<file path="src/rtl/coder_arbiter_if.sv">
// Bus bundle between the requesters, the shared Golay coder and coder_arbiter.
// The arbiter attaches through the slave modport. The environment (requesters
// plus coder) attaches through the master modport.
interface coder_arbiter_if #(
  parameter int NUM_REQ = 4
);
  localparam int ID_W = $clog2(NUM_REQ);

  logic [NUM_REQ-1:0]    req;
  logic [12*NUM_REQ-1:0] req_data;
  logic [NUM_REQ-1:0]    req_ack;
  logic                  rsp_valid;
  logic [ID_W-1:0]       rsp_id;
  logic [23:0]           rsp_code;
  logic                  rsp_err;
  logic                  busy;
  logic                  coder_enable;
  logic [11:0]           coder_input;
  logic [23:0]           coder_output;
  logic                  coder_ready;
  logic                  coder_finish;

  modport master (
    output req, req_data, coder_output, coder_ready, coder_finish,
    input  req_ack, rsp_valid, rsp_id, rsp_code, rsp_err, busy,
           coder_enable, coder_input
  );

  modport slave (
    input  req, req_data, coder_output, coder_ready, coder_finish,
    output req_ack, rsp_valid, rsp_id, rsp_code, rsp_err, busy,
           coder_enable, coder_input
  );
endinterface

</file>
<file path="src/rtl/coder_arbiter.sv">
// Round-robin sharing of one 12->24 bit Golay coder among NUM_REQ requesters.
// The winner's word goes to the coder. When the coder finishes, the codeword is
// returned tagged with the requester id. A watchdog turns a coder that never
// finishes into an error response. Every output is registered.
module coder_arbiter #(
  parameter int NUM_REQ = 4,
  parameter int TIMEOUT = 15
) (
  input  logic            clk,
  input  logic            reset,
  coder_arbiter_if.slave  bus
);
  localparam int ID_W = $clog2(NUM_REQ);

  typedef enum logic [1:0] {IDLE, WAIT, RECOVER} state_t;

  state_t              state, state_next;
  logic [ID_W-1:0]     last_grant, last_grant_next;
  logic [ID_W-1:0]     grant_id, grant_id_next;
  logic [ID_W-1:0]     winner;
  logic [7:0]          wdog, wdog_next;
  logic [NUM_REQ-1:0]  req_ack, req_ack_next;
  logic                coder_enable, coder_enable_next;
  logic [11:0]         coder_input, coder_input_next;
  logic                rsp_valid, rsp_valid_next;
  logic [ID_W-1:0]     rsp_id, rsp_id_next;
  logic [23:0]         rsp_code, rsp_code_next;
  logic                rsp_err, rsp_err_next;
  logic                busy, busy_next;

  // First set request found scanning upward from the slot after the last grant.
  // The loop runs from the far end down, so the nearest candidate is assigned last and wins.
  function automatic logic [ID_W-1:0] pick(input logic [NUM_REQ-1:0] r,
                                           input logic [ID_W-1:0]    last);
    logic [ID_W-1:0] w;
    int              idx;
    w = last;
    for (int k = NUM_REQ; k >= 1; k--) begin
      idx = (int'(last) + k) % NUM_REQ;
      if (r[idx]) w = ID_W'(idx);
    end
    return w;
  endfunction

  assign winner = pick(bus.req, last_grant);

  assign bus.req_ack      = req_ack;
  assign bus.coder_enable = coder_enable;
  assign bus.coder_input  = coder_input;
  assign bus.rsp_valid    = rsp_valid;
  assign bus.rsp_id       = rsp_id;
  assign bus.rsp_code     = rsp_code;
  assign bus.rsp_err      = rsp_err;
  assign bus.busy         = busy;

  // State and registered outputs. Reset aborts any in-flight word and restores req 0 priority.
  always_ff @(posedge clk or posedge reset) begin
    if (reset) begin
      state        <= IDLE;
      last_grant   <= ID_W'(NUM_REQ - 1);
      grant_id     <= '0;
      wdog         <= '0;
      req_ack      <= '0;
      coder_enable <= 1'b0;
      coder_input  <= '0;
      rsp_valid    <= 1'b0;
      rsp_id       <= '0;
      rsp_code     <= '0;
      rsp_err      <= 1'b0;
      busy         <= 1'b0;
    end else begin
      state        <= state_next;
      last_grant   <= last_grant_next;
      grant_id     <= grant_id_next;
      wdog         <= wdog_next;
      req_ack      <= req_ack_next;
      coder_enable <= coder_enable_next;
      coder_input  <= coder_input_next;
      rsp_valid    <= rsp_valid_next;
      rsp_id       <= rsp_id_next;
      rsp_code     <= rsp_code_next;
      rsp_err      <= rsp_err_next;
      busy         <= busy_next;
    end
  end

  // Next state and next outputs. The ack, enable and valid signals default low, which makes them one-cycle pulses.
  always_comb begin
    state_next        = state;
    last_grant_next   = last_grant;
    grant_id_next     = grant_id;
    wdog_next         = wdog;
    req_ack_next      = '0;
    coder_enable_next = 1'b0;
    coder_input_next  = coder_input;
    rsp_valid_next    = 1'b0;
    rsp_id_next       = rsp_id;
    rsp_code_next     = rsp_code;
    rsp_err_next      = rsp_err;

    case (state)
      IDLE: begin
        // A finish still high here is stale, so wait until the coder is clean.
        if (|bus.req && bus.coder_ready && !bus.coder_finish) begin
          coder_input_next     = bus.req_data[12*winner +: 12];
          coder_enable_next    = 1'b1;
          req_ack_next[winner] = 1'b1;
          grant_id_next        = winner;
          last_grant_next      = winner;
          wdog_next            = '0;
          state_next           = WAIT;
        end
      end
      WAIT: begin
        if (bus.coder_finish) begin
          rsp_code_next  = bus.coder_output;
          rsp_id_next    = grant_id;
          rsp_err_next   = 1'b0;
          rsp_valid_next = 1'b1;
          state_next     = RECOVER;
        end else begin
          wdog_next = wdog + 8'd1;
          if (wdog == 8'(TIMEOUT - 1)) begin
            rsp_code_next  = '0;
            rsp_id_next    = grant_id;
            rsp_err_next   = 1'b1;
            rsp_valid_next = 1'b1;
            state_next     = IDLE;
          end
        end
      end
      RECOVER: begin
        if (bus.coder_ready && !bus.coder_finish) state_next = IDLE;
      end
      default: state_next = IDLE;
    endcase

    busy_next = (state_next != IDLE);
  end
endmodule
</file>
<file path="src/flat_wrapper.sv">
// flat-port wrapper written by rule: the top's interface ports become plain ports
module coder_arbiter_flat 
#(
  parameter int NUM_REQ = 4,
  parameter int TIMEOUT = 15
)
  (clk, reset, bus_req, bus_req_data, bus_coder_output, bus_coder_ready, bus_coder_finish, bus_req_ack, bus_rsp_valid, bus_rsp_id, bus_rsp_code, bus_rsp_err, bus_busy, bus_coder_enable, bus_coder_input);
  coder_arbiter_if #(.NUM_REQ(NUM_REQ)) bus_i ();
  input  logic clk;
  input  logic reset;
  input wire logic [$bits(bus_i.req)-1:0] bus_req;
  input wire logic [$bits(bus_i.req_data)-1:0] bus_req_data;
  input wire logic [$bits(bus_i.coder_output)-1:0] bus_coder_output;
  input wire logic [$bits(bus_i.coder_ready)-1:0] bus_coder_ready;
  input wire logic [$bits(bus_i.coder_finish)-1:0] bus_coder_finish;
  output wire logic [$bits(bus_i.req_ack)-1:0] bus_req_ack;
  output wire logic [$bits(bus_i.rsp_valid)-1:0] bus_rsp_valid;
  output wire logic [$bits(bus_i.rsp_id)-1:0] bus_rsp_id;
  output wire logic [$bits(bus_i.rsp_code)-1:0] bus_rsp_code;
  output wire logic [$bits(bus_i.rsp_err)-1:0] bus_rsp_err;
  output wire logic [$bits(bus_i.busy)-1:0] bus_busy;
  output wire logic [$bits(bus_i.coder_enable)-1:0] bus_coder_enable;
  output wire logic [$bits(bus_i.coder_input)-1:0] bus_coder_input;
  assign bus_i.req = bus_req;
  assign bus_i.req_data = bus_req_data;
  assign bus_i.coder_output = bus_coder_output;
  assign bus_i.coder_ready = bus_coder_ready;
  assign bus_i.coder_finish = bus_coder_finish;
  assign bus_req_ack = bus_i.req_ack;
  assign bus_rsp_valid = bus_i.rsp_valid;
  assign bus_rsp_id = bus_i.rsp_id;
  assign bus_rsp_code = bus_i.rsp_code;
  assign bus_rsp_err = bus_i.rsp_err;
  assign bus_busy = bus_i.busy;
  assign bus_coder_enable = bus_i.coder_enable;
  assign bus_coder_input = bus_i.coder_input;
  coder_arbiter #(.NUM_REQ(NUM_REQ), .TIMEOUT(TIMEOUT)) u_core (.clk(clk), .reset(reset), .bus(bus_i));
endmodule
</file>
<file path="config.mk">
export PLATFORM = ihp-sg13g2
export DESIGN_NAME = coder_arbiter_flat
export DESIGN_NICKNAME = d
export VERILOG_FILES = /design/src/rtl/coder_arbiter_if.sv /design/src/rtl/coder_arbiter.sv /design/src/flat_wrapper.sv
export SDC_FILE = /design/constraint.sdc
export NUM_CORES = 1
export LEC_CHECK = 0
export BUFFER_PORTS_ARGS = -buffer_cell sg13g2_buf_2
export CORE_ASPECT_RATIO = 1.25
export CORE_MARGIN = 17
export CORE_UTILIZATION = 49
export DETAILED_ROUTE_END_ITERATION = 10
export PLACE_DENSITY = 0.85
export REMOVE_ABC_BUFFERS = 1
export SYNTH_ARGS = -nofsm -noshare
export SYNTH_HDL_FRONTEND = slang
export SYNTH_SLANG_ARGS = --single-unit
</file>
<file path="constraint.sdc">
create_clock -name clk -period 1.7 [get_ports clk]
set_input_delay 0.255 -clock clk [delete_from_list [all_inputs] [get_ports clk]]
set_output_delay 0.255 -clock clk [all_outputs]
set_load 0.05 [all_outputs]
</file>
==> impl_summary.md, run 1 <==
Status
The flow ran to the end, but the final reports show violations. The final reports fail on fanout limit.

STA
In the final timing run, aggregate negative setup slack is 0 ns. Setup violations remaining at the end of the flow were counted as 0. Setup repair after global routing left no endpoint under its margin. After layout, the worst path uses 79.3% of the clock period. At the pin with the least slew margin, the transition time is 0.340 ns.

The maximum clock frequency is 741 MHz. The count of pins over their slew limit is 0. The number of endpoints with negative hold slack in the final report is 0. The number of max-fanout violations in the final report is 1. The worst-case headroom to the max-slew limit is 86.4%. On the final layout, the worst clock skew is 0.00468 ns.

The post-route minimum period is 1.35 ns.

Die
The number of top-level design ports is 126. For this configuration, the core starts out at a cell density of 51.3%. Across the placement rows, the number of tap cells is 0. The floorplan step set the die height to 148 microns. The core region area is 9940 sq um. The number of standard-cell rows in the floorplan is 29. The floorplan step set the die width to 125 microns. The area enclosed by the die boundary is 18500 sq um.

Min path
The type of the worst min-delay path is in2reg.

Synth
The share of synthesized area in the top cell type comes to 57.6%. After synthesis, the netlist uses 30 different library cells. The post-synthesis cell type with the largest combined area is sg13g2_dfrbpq_1. The most used flip-flop cell after synthesis is sg13g2_dfrbpq_1. After synthesis the netlist holds a flip-flop and latch count of 60.

In the synthesized netlist, the number of instances is 279. The combined area of all synthesized cells is 5100 sq um. Sorting the synthesized cells by area gives the leading types as sg13g2_dfrbpq_1 58%, sg13g2_a22oi_1 5.1%, sg13g2_or4_1 4.3%, sg13g2_nor2_1 3.6%, sg13g2_a221oi_1 3.4%. Of the synthesized area, sequential elements account for 57.6%. The total of warnings raised by yosys is 1.

The commonest cells after synthesis are 60 x sg13g2_dfrbpq_1, 28 x sg13g2_inv_1, 25 x sg13g2_nor2_1, 24 x sg13g2_a22oi_1, 21 x sg13g2_nand2_1. The most common cell in the synthesized netlist is sg13g2_dfrbpq_1. The post-synthesis area per instance is 18.3 sq um.

Placement
The final weighted congestion in routability-driven placement is 0.604. The number of placed instances, taps included, is 420. Summing all placed instances gives a cell area of 6330 sq um.

The count of buffers from port buffering is 125. The HPWL after detailed placement is 9.35 mm.

Critical path
The minimum setup slack among reg-to-reg paths is 0.35 ns. STA classifies the critical path startpoint as a flop. The critical path crosses 7 cells after its start point. The total buffers and inverters traversed by the critical path is 2. The reg-to-reg critical path endpoint is u_core.bus.coder_input[10].

The critical setup path kind is reg2reg. The library cell contributing the largest single delay on the critical path is sg13g2_nand3_1. The signal on the critical path passes through nand2b_1, or4_1, inv_2, nand3_1, buf_8, a21oi_1, a221oi_1.

The family of cells with the greatest summed delay on the critical path is simple AND/OR/NAND/NOR gates. The critical path capture point type is a flop. The worst register-to-register path begins at u_core.state[0]. Of all nets on the critical path, the largest fanout is 8. The logic depth of the worst register-to-register path is 7. The source of the critical timing path is u_core.state[0].

The signal arrival time at the worst endpoint is 1.53 ns. The worst setup path endpoint is u_core.bus.coder_input[10]. The worst stage delay on the critical path is 0.31 ns. The critical path data required time is 1.88 ns.

Clock tree
In this run, post-CTS hold repair placed 0 buffers. The number of gates resized after CTS was 0. After clock tree synthesis, the clock-pin slew on the worst setup and hold paths is 0.03 ns. At the later pin of the worst-skew pair, clock insertion delay measures 0.33 ns. The tree built by TritonCTS fans out to 60 sinks. In this run, CTS created clock tree buffers numbering 17. The setup fix buffers added after clock tree synthesis is 0. In this run the number of H-tree levels came out at 4. The deepest clock path buffer count is 2.

The TritonCTS clock tree is done. The tree is rooted in a sg13g2_buf_4.

Drt
Detailed routing placed a total of 5.45 mm of wire on Metal3. The DRC violation total after the first TritonRoute iteration is 188. For this run, design rule violations remaining after detail routing come to 0.

The first TritonRoute pass finished after 4 iterations. The routed length on Metal2 is 5.77 mm. The average wire per cell in the routed design is 25.7 microns. The number of nets still failing antenna checks after routing is 0. For this block, the routed nets add up to 11.3 mm of wire. The detailed-route vias per instance is 5.83. The via count is 2573. Detailed routing placed a total of 122 microns of wire on Metal4.

Cells and area
The utilization of the core after routing is 67.8%. The post-layout net count is 519. The register cell area after layout is 2940 sq um. Counting the fill cells in the layout gives 495. 0 antenna diodes ended up in the layout. After routing the design area is 6740 sq um. The finished layout holds 441 standard cells, fillers aside. In the final layout, the multi-input gates occupy 1820 sq um. The layout cell share with drive strength beyond 1 is 37.0%. The area overhead of the layout relative to synthesis is 32.2%.

GRT
The via count of the first global-routing pass is 2712. The maximum number of pins on one net before global-route repair is 17. The number of antenna violations at the first check in global routing is 0. The wire length of the first global-routing pass is 17.7 mm. The global route total overflow is 0.

The total routing usage reported by global routing is 8.69%.

Power
For this design the ratio of total power to cell area is 873 nW/um^2. In this run the static leakage power is 247 nW. The worst voltage drop across the vdd grid is 9210 uV.

Flow run
The tool flagged a number of max-cap violations equal to 0.
[cell usage in the layout (no fill, tap or decap), types with 11 or more instances in the layout]
cell / n
sg13g2_a22oi_1: 24
sg13g2_nand2_1: 21
sg13g2_a21oi_2: 11
sg13g2_inv_1: 32
sg13g2_buf_1: 27
sg13g2_a221oi_1: 12
sg13g2_dfrbpq_1: 60
sg13g2_o21ai_1: 17
sg13g2_nor2_1: 25
sg13g2_buf_8: 17
sg13g2_or4_1: 15
sg13g2_buf_2: 131
[per-stage QoR]
stage | hold WS, ns | worst slack [ns] | power [mW]
after CTS | 0.0895 | 0.352 | 5.91
after floorplan | 0.281 | 0.135 | 4.12
after global routing | 0.0876 | 0.226 | 6.15
after global placement | 0.281 | 0.303 | 4.75
after detailed placement | 0.288 | 0.245 | 4.81
final | 0.102 | 0.351 | 5.88
[power breakdown]
part           switching [mW]  internal [mW]  total, mW
logic                    1.35          0.626       1.97
registers               0.186           2.64       2.82
clock network           0.374          0.713       1.09
[tightest hold or removal path, cell delays in order]
cell	delay [ns]
sg13g2_buf_2	0.06
sg13g2_nand2_1	0.03
sg13g2_a221oi_1	0.05
[state kept, by name, indices dropped and copies added (netlist names)]
signal and cells:
u_core.bus.rsp_code 24, u_core.bus.rsp_valid 1, u_core.bus.coder_input 12, u_core.last_grant 2
u_core.wdog 8, u_core.bus.rsp_err 1, u_core.grant_id 2, u_core.bus.req_ack 4
u_core.bus.rsp_id 2, u_core.bus.coder_enable 1, u_core.state 2, u_core.bus.busy 1
[metal layers]
metal   share of wire (%)  track usage [%]
Metal5                  0                0
Metal4                1.1                0
Metal3                 48             14.4
Metal2                 51             21.1
[worst min-delay path by stage]
stage / startpoint / end / cells after the start / slack [ns]
2_1_floorplan: u_core.grant_id[0] / u_core.grant_id[0] / 2 / 0.28
3_3_place_gp: u_core.bus.rsp_err / u_core.bus.rsp_err / 2 / 0.28
3_5_place_dp: u_core.bus.rsp_err / u_core.bus.rsp_err / 2 / 0.29
4_1_cts: bus_req_data[20] / u_core.bus.coder_input[8] / 3 / 0.09
5_1_grt: bus_req_data[21] / u_core.bus.coder_input[9] / 3 / 0.09
6_report: bus_req_data[20] / u_core.bus.coder_input[8] / 3 / 0.10
[cells by family after synthesis]
family | synth area share [%]
simple gates | 16.2
mux | 1.07
flops | 57.6
buf+inv | 6.69
xor+xnor | 1.42
compound gates | 17.0
[final cells by class]
cell class / instances / share of cell area (%)
timing repair buffer: 159 / 20.9
multi-input combinational: 172 / 27.0
clock buffer: 17 / 5.81
clock inverter: 4 / 0.323
sequential: 60 / 43.6
inverter: 29 / 2.37
Note: power is estimated with default switching activity, not from simulation.
==> run 2: changes to the inputs <==
--- a/config.mk
+++ b/config.mk
@@ -8,9 +8,9 @@
 export BUFFER_PORTS_ARGS = -buffer_cell sg13g2_buf_2
 export CORE_ASPECT_RATIO = 1.25
 export CORE_MARGIN = 17
-export CORE_UTILIZATION = 49
+export CORE_UTILIZATION = 45
 export DETAILED_ROUTE_END_ITERATION = 10
-export PLACE_DENSITY = 0.85
+export PLACE_DENSITY = 0.82
 export REMOVE_ABC_BUFFERS = 1
 export SYNTH_ARGS = -nofsm -noshare
 export SYNTH_HDL_FRONTEND = slang
==> constraint.sdc (replaced) <==
create_clock -name clk -period 1.2 [get_ports clk]
set_input_delay 0.18 -clock clk [delete_from_list [all_inputs] [get_ports clk]]
set_output_delay 0.18 -clock clk [all_outputs]
set_load 0.05 [all_outputs]
==> run 2 against run 1 <==
  * The flow still finishes with violations (fanout limit)
  * Via count increased by 2.3%
  * Sequential power up 42%
  * Utilization fell by 2.4 points
  * Largest power group unchanged
  * Highest routed layer unchanged
  * Cell area up 3.9%
  * Critical endpoint is now u_core.bus.coder_input[5]
==> impl_summary.md, run 2 (synthesis results as in run 1) <==
Drt
The detailed-router iteration count before antenna repair was 4 (unchanged). The average wire per cell in the routed design is 26.1 microns (+1.8%). The number of nets still failing antenna checks after routing is 0 (unchanged). The Metal4 wire length is 265 microns (+120%). The DRC violation total after the first TritonRoute iteration is 150 (-20%). The Metal3 layer wire length in the routed design is 5.49 mm (+0.88%). The number of remaining DRC errors is 0 (unchanged). The wire length reported by the detailed router is 12.0 mm (+5.7%). The routed length on Metal2 is 6.22 mm (+7.8%).

The via count is 2633 (+2.3%). The detailed-route vias per instance was 5.75 (-1.5%).

GRT
The wire length of the first global-routing pass was 18.5 mm (+4.7%). The maximum number of pins on one net before global-route repair is 17 (unchanged). The via count of the first global-routing pass is 2837 (+4.6%).

The number of antenna violations at the first check in global routing is 0 (unchanged). The global route total overflow is 0 (unchanged). The total routing usage reported by global routing is 8.48% (-0.20 points).

STA
The number of endpoints with negative hold slack in the final report is 0 (unchanged). The number of max-fanout violations in the final report is 1 (unchanged). The maximum clock frequency is 892 MHz (+20%). The final period utilization is 93.4% (+14 points).

The post-route minimum period is 1.12 ns (-0.228 ns). The slew at the pin closest to its max-slew limit came to 0.243 ns (-0.0969 ns). The worst-case headroom to the max-slew limit is 90.3% (+3.9 points). The final setup skew is 0.00434 ns (-0.000338 ns). The total of endpoints with negative setup slack in the final report is 0 (unchanged).

The worst hold-check slack came to 0.0263 ns (-0.0753 ns). The count of pins over their slew limit came to 0 (unchanged).

Critical path
STA classifies the critical path endpoint as a flop. The critical path is of the reg2reg type. The worst stage delay on the critical path is 0.22 ns (-0.09 ns). The critical path data required time is 1.39 ns (-0.49 ns).

The maximum fanout along the worst path came to 4 (-4). The launching element type of the critical path is a flop. The signal arrival time at the worst endpoint is 1.31 ns (-0.22 ns). The total buffers and inverters traversed by the critical path was 3 (+1).

Walking the worst path, the cells encountered are nand2b_1, or4_1, inv_2, nand3_1, buf_4, buf_2, a21oi_2, a221oi_1. The family of cells with the greatest summed delay on the critical path is simple AND/OR/NAND/NOR gates. Among all stages on the critical path, the largest delay is contributed by sg13g2_or4_1.

Power
The overall power consumption came to 8.52 mW (+45%). The static leakage is 281 nW (+14%). The cell area power density was 1220 nW/um^2 (+39%). The worst voltage drop across the vdd grid is 8500 uV (-7.7%).

Die
The vertical extent of the die is 153 microns (+3.3%). The starting density of the core was 47.6% (-3.7 points). The area enclosed by the die boundary is 19800 sq um (+6.6%). The number of top-level design ports was 126 (unchanged). The width of the die was 129 microns (+3.2%).

The number of standard-cell rows in the floorplan is 30 (+3.4%). The core region area came to 10700 sq um (+7.8%). The number of tapcells was 0 (unchanged).

Cells and area
The register with the highest flop count is u_core.bus.rsp_code. The most common cell after layout, fill and taps aside is sg13g2_buf_2. Compared with the post-synthesis result, the final layout area differs by 37.4%. The post-layout net count was 536 (+3.3%). The antenna diode count is 0 (unchanged). The layout cell share with drive strength beyond 1 was 39.7% (+2.8 points). The largest registers in the layout are u_core.bus.rsp_code (24), u_core.bus.coder_input (12), u_core.wdog (8). In the layout the commonest cells are 133 x sg13g2_buf_2, 58 x sg13g2_dfrbpq_1, 32 x sg13g2_inv_1. The flip-flop count of the largest register after layout is 24 (unchanged).

Placement
The final weighted congestion in routability-driven placement is 0.603 (-0.20%). The count of buffers from port buffering is 125 (unchanged). The estimated wirelength of the detail-placed design is 9.74 mm (+4.2%).

Clock tree
The clock latency at the later pin of the worst-skew pair is 0.33 ns (about the same). The number of H-tree levels is 4 (unchanged). The deepest clock path buffer count is 2 (unchanged).

The buffer type at the clock tree root is sg13g2_buf_4. The clock transition at the registers of the reported paths came to 0.03 ns (about the same). The TritonCTS sink count is 60 (unchanged). The CTS buffer count is 17 (unchanged). The count of hold-fix buffers inserted at cts came to 0 (unchanged).

The TritonCTS clock tree is done.

Status
The run finished, with violations left. The final reports fail on fanout limit.

Min path
The worst hold path belongs to the class in2reg.

Flow run
The count of max-cap constraint violations is 0 (unchanged).
[run 2: path summary, 6_finish.rpt]
check                                             to  slack (ns)  cells after the start            startpoint
max in group asynchronous             u_core.wdog[1]        0.71                      4                 reset
min                          u_core.bus.rsp_code[19]        0.03                      3  bus_coder_output[19]
max reg2reg                u_core.bus.coder_input[5]        0.08                      8       u_core.state[0]
min reg2reg                       u_core.bus.rsp_err        0.29                      2    u_core.bus.rsp_err
max                        u_core.bus.coder_input[5]        0.08                      8       u_core.state[0]
min in group asynchronous     u_core.bus.rsp_code[3]        0.09                      2                 reset
[run 2: power breakdown]
group	internal, mW	switching, mW
clock network	1.01	0.554
registers	3.74	0.276
logic	1.01	1.93
total	5.76	2.76
[run 2: metal layers]
layer	up-vias	global-route usage, %	part of all wire [%]
Metal1	1385	-	-
Metal5	-	0	0
Metal4	0	0.0685	2.2
Metal3	64	13.8	46
Metal2	1184	20.6	52
[run 2: per-stage QoR]
stage	setup WS, ns	instance area [sq um]	TNS (ns)	utilization (%)	cells
final	0.0791	7010	0	65.3	458
after global routing	-0.0184	7010	-0.0401	65.3	458
after floorplan	-0.317	4920	-24.40	-	261
after global placement	0.0316	6530	0	60.9	436
after detailed placement	-0.0327	6530	-0.0854	60.9	436
after CTS	0.0349	6950	0	64.8	457
[run 2: repair_timing]
action	in CTS	in global routing
pin swaps	0	1
setup buffers	0	1
setup endpoints to repair	1	41
cloned	0	0
gates resized for setup	1	11
[run 2: layout make-up]
cell class	instances	area, sq um
fill	547	3720
clock inverter	4	21.8
inverter	29	160
timing repair buffer	176	1660
clock buffer	17	392
sequential	60	2940
multi-input combinational	172	1830
[run 2: worst register-to-register path: stages, from the launching register on]
cell and delay, ns:
sg13g2_dfrbpq_1 0.19, sg13g2_nand2b_1 0.09, sg13g2_or4_1 0.22, sg13g2_inv_2 0.05
sg13g2_nand3_1 0.08, sg13g2_buf_4 0.10, sg13g2_buf_2 0.11, sg13g2_a21oi_2 0.07
sg13g2_a221oi_1 0.08
==> run 3: changes to the inputs <==
--- a/config.mk
+++ b/config.mk
@@ -9,7 +9,9 @@
 export CORE_ASPECT_RATIO = 1.25
 export CORE_MARGIN = 17
 export CORE_UTILIZATION = 45
+export CTS_CLUSTER_DIAMETER = 60
 export DETAILED_ROUTE_END_ITERATION = 10
+export HOLD_SLACK_MARGIN = 0.05
 export PLACE_DENSITY = 0.82
 export REMOVE_ABC_BUFFERS = 1
 export SYNTH_ARGS = -nofsm -noshare
==> run 3 against run 2 <==
  * The flow still finishes with violations (fanout limit)
  * Clock skew decreased by 0.00096 ns
  * Fmax fell by 3.1%
  * Highest routed layer is now Metal5
  * Critical endpoint is now u_core.bus.rsp_id[0]
  * First-iteration DRC count is 21% higher
  * Largest power group unchanged
  * Critical path type unchanged
  * Total power up 1.6%
  * Count of clock-buffer cells in the layout stayed put
  * Die area unchanged
  * Cell area rose by 9.3%
  * Sequential share of layout area decreased by 3.6 points
  * Cell count rose by 8.7%
==> impl_summary.md, run 3 (synthesis results as in run 1) <==
Status
The run finished, with violations left. The checks that failed: fanout limit.

Power
The overall power consumption was 8.65 mW (+1.6%). The cell area power density is 1130 nW/um^2 (-7.1%). The static leakage came to 260 nW (-7.5%). The worst voltage drop across the vdd grid was 11700 uV (+38%).

STA
The count of pins over their slew limit came to 0 (unchanged). The slew at the pin closest to its max-slew limit came to 0.277 ns (+0.0334 ns). The number of endpoints with negative hold slack in the final report is 0 (unchanged).

The final setup skew is 0.00338 ns (-0.000964 ns). The maximum clock frequency was 864 MHz (-3.1%). The final period utilization was 96.4% (+3.0 points).

The number of max-fanout violations in the final report came to 1 (unchanged). The post-route minimum period was 1.16 ns (+0.0361 ns). The total of endpoints with negative setup slack in the final report was 0 (unchanged). The worst-case headroom to the max-slew limit is 89.0% (-1.3 points).

The final worst setup slack is 0.0430 ns (-0.0361 ns).

Cells and area
The final design area excluding fillers came to 7660 sq um (+9.3%). The post-layout net count is 576 (+7.5%). Compared with the post-synthesis result, the final layout area differs by 50.2%. The antenna diode count is 0 (unchanged). Leaving out fill and tap cells, the most frequent cell in the layout is sg13g2_buf_2. The flip-flop count of the largest register after layout was 24 (unchanged). The largest registers in the layout are u_core.bus.rsp_code (24), u_core.bus.coder_input (12), u_core.wdog (8). The register with the highest flop count is u_core.bus.rsp_code. The layout cell share with drive strength beyond 1 came to 36.7% (-3.0 points). The final-layout fill cell count is 476 (-13%). In the layout the commonest cells are 133 x sg13g2_buf_2, 57 x sg13g2_dfrbpq_1, 40 x sg13g2_dlygate4sd3_1. The utilization of the core after routing is 71.4% (+6.1 points). The number of non-filler instances in the completed layout is 498 (+8.7%).

Drt
The via count was 2922 (+11%). The wire length reported by the detailed router was 13.7 mm (+14%). The detailed-router iteration count before antenna repair is 6 (+2). The detailed-route vias per instance is 5.87 (+2.1%). The number of nets still failing antenna checks after routing was 0 (unchanged). The average wire per cell in the routed design was 27.4 microns (+4.9%). The DRC violation total after the first TritonRoute iteration is 181 (+21%). The number of remaining DRC errors is 0 (unchanged).

Clock tree
The tree is rooted in a sg13g2_buf_4. The TritonCTS sink count is 60 (unchanged). The number of H-tree levels is 4 (unchanged). The clock latency at the later pin of the worst-skew pair came to 0.33 ns (about the same). The clock transition at the registers of the reported paths was 0.03 ns (about the same). The deepest clock path buffer count is 2 (unchanged). The CTS buffer count is 17 (unchanged). The TritonCTS clock tree is done.

Critical path
The launching element type of the critical path is a flop. The worst stage delay on the critical path is 0.25 ns (+0.03 ns). The largest individual stage delay along the critical path comes from the cell sg13g2_o21ai_1. The signal arrival time at the worst endpoint came to 1.37 ns (+0.06 ns).

The critical path data required time is 1.41 ns (+0.02 ns). The signal on the critical path passes through nor2_1, and4_2, o21ai_1, buf_4, mux2_1. The maximum fanout along the worst path is 7 (+3). The critical setup path kind is reg2reg. The worst setup path is captured at a flop.

Die
The area enclosed by the die boundary was 19800 sq um (unchanged). The core region area is 10700 sq um (unchanged). The number of standard-cell rows in the floorplan is 30 (unchanged). The width of the die is 129 microns (unchanged). The vertical extent of the die was 153 microns (unchanged). The starting density of the core is 47.6% (unchanged).

The number of top-level design ports was 126 (unchanged). The number of tapcells came to 0 (unchanged).

Placement
The final weighted congestion in routability-driven placement is 0.603 (unchanged). The setup slack after placement is -0.0327 ns (unchanged). The count of buffers from port buffering is 125 (unchanged). The post-place instance area came to 6530 sq um (unchanged).

The number of placed instances with taps included came to 436 (unchanged). The estimated wirelength of the detail-placed design came to 9.74 mm (unchanged).

GRT
The number of antenna violations at the first check in global routing is 0 (unchanged). The total routing usage reported by global routing was 9.36% (+0.87 points). The via count of the first global-routing pass was 2990 (+5.4%). The global route total overflow is 0 (unchanged).

The wire length of the first global-routing pass came to 20.3 mm (+10%). The maximum number of pins on one net before global-route repair came to 17 (unchanged).

Flow run
The count of max-cap constraint violations is 0 (unchanged).

Min path
The worst hold path belongs to the class in2reg.
[run 3: cell count changes in the layout (fill, tap and decap cells not counted), sizes merged]
cell / change
dlygate4sd3: +40
[run 3: power breakdown]
| part | total (mW) | switching [mW] | internal (mW) |
|---|---|---|---|
| Sequential | 4.03 | 0.288 | 3.74 |
| Clock | 1.57 | 0.557 | 1.01 |
| Combinational | 3.06 | 1.98 | 1.08 |
[run 3: repair_timing]
| action | in CTS | in global routing |
|---|---|---|
| gates resized for setup | 1 | 12 |
| hold buffers | 35 | 5 |
| pin swaps | 0 | 2 |
| endpoints found under the hold margin | 35 | 5 |
| setup buffers | 0 | 1 |
| gates cloned | 0 | 0 |
| endpoints found under the setup margin | 1 | 41 |
[run 3: stage by stage]
step	TNS (ns)	hold WS, ns
2_1_floorplan	-24.40	0.281
3_3_place_gp	0	0.280
3_5_place_dp	-0.0854	0.290
4_1_cts	0	0.0503
5_1_grt	-0.146	0.0513
6_report	0	0.0646
[run 3: path summary, 6_finish.rpt]
kind	from	to	slack, ns	cells past startpoint
max	u_core.wdog[5]	u_core.bus.rsp_id[0]	0.04	5
min	bus_req_data[6]	u_core.bus.coder_input[6]	0.06	3
max reg2reg	u_core.wdog[5]	u_core.bus.rsp_id[0]	0.04	5
min reg2reg	u_core.bus.rsp_err	u_core.bus.rsp_err	0.29	2
max in group asynchronous	reset	u_core.wdog[1]	0.71	4
min in group asynchronous	reset	u_core.bus.rsp_code[3]	0.09	2
[run 3: final cells by class]
class,instances,area (sq um),area share [%]
clock inverter,4,21.8,0.284
inverter,29,160,2.08
sequential,60,2940,38.4
timing repair buffer,216,2310,30.2
clock buffer,17,392,5.12
multi-input combinational,172,1830,23.9
[run 3: routing by layer]
| layer | global-route usage (%) | up-vias | wire (microns) |
|---|---|---|---|
| Metal5 | 0 | - | 3 |
| Metal4 | 0.0685 | 2 | 712 |
| Metal3 | 14.2 | 124 | 5880 |
| Metal2 | 24.1 | 1329 | 7060 |
| Metal1 | - | 1467 | - |
[run 3: critical path: cells and delay by family (launching register included)]
| kind | cells | cell delay [ns] |
|---|---|---|
| AND/OR/NAND/NOR | 2 | 0.20 |
| AO/OA/AOI/OAI | 1 | 0.25 |
| multiplexers | 1 | 0.17 |
| flip-flops | 1 | 0.22 |
| buffers and inverters | 1 | 0.20 |
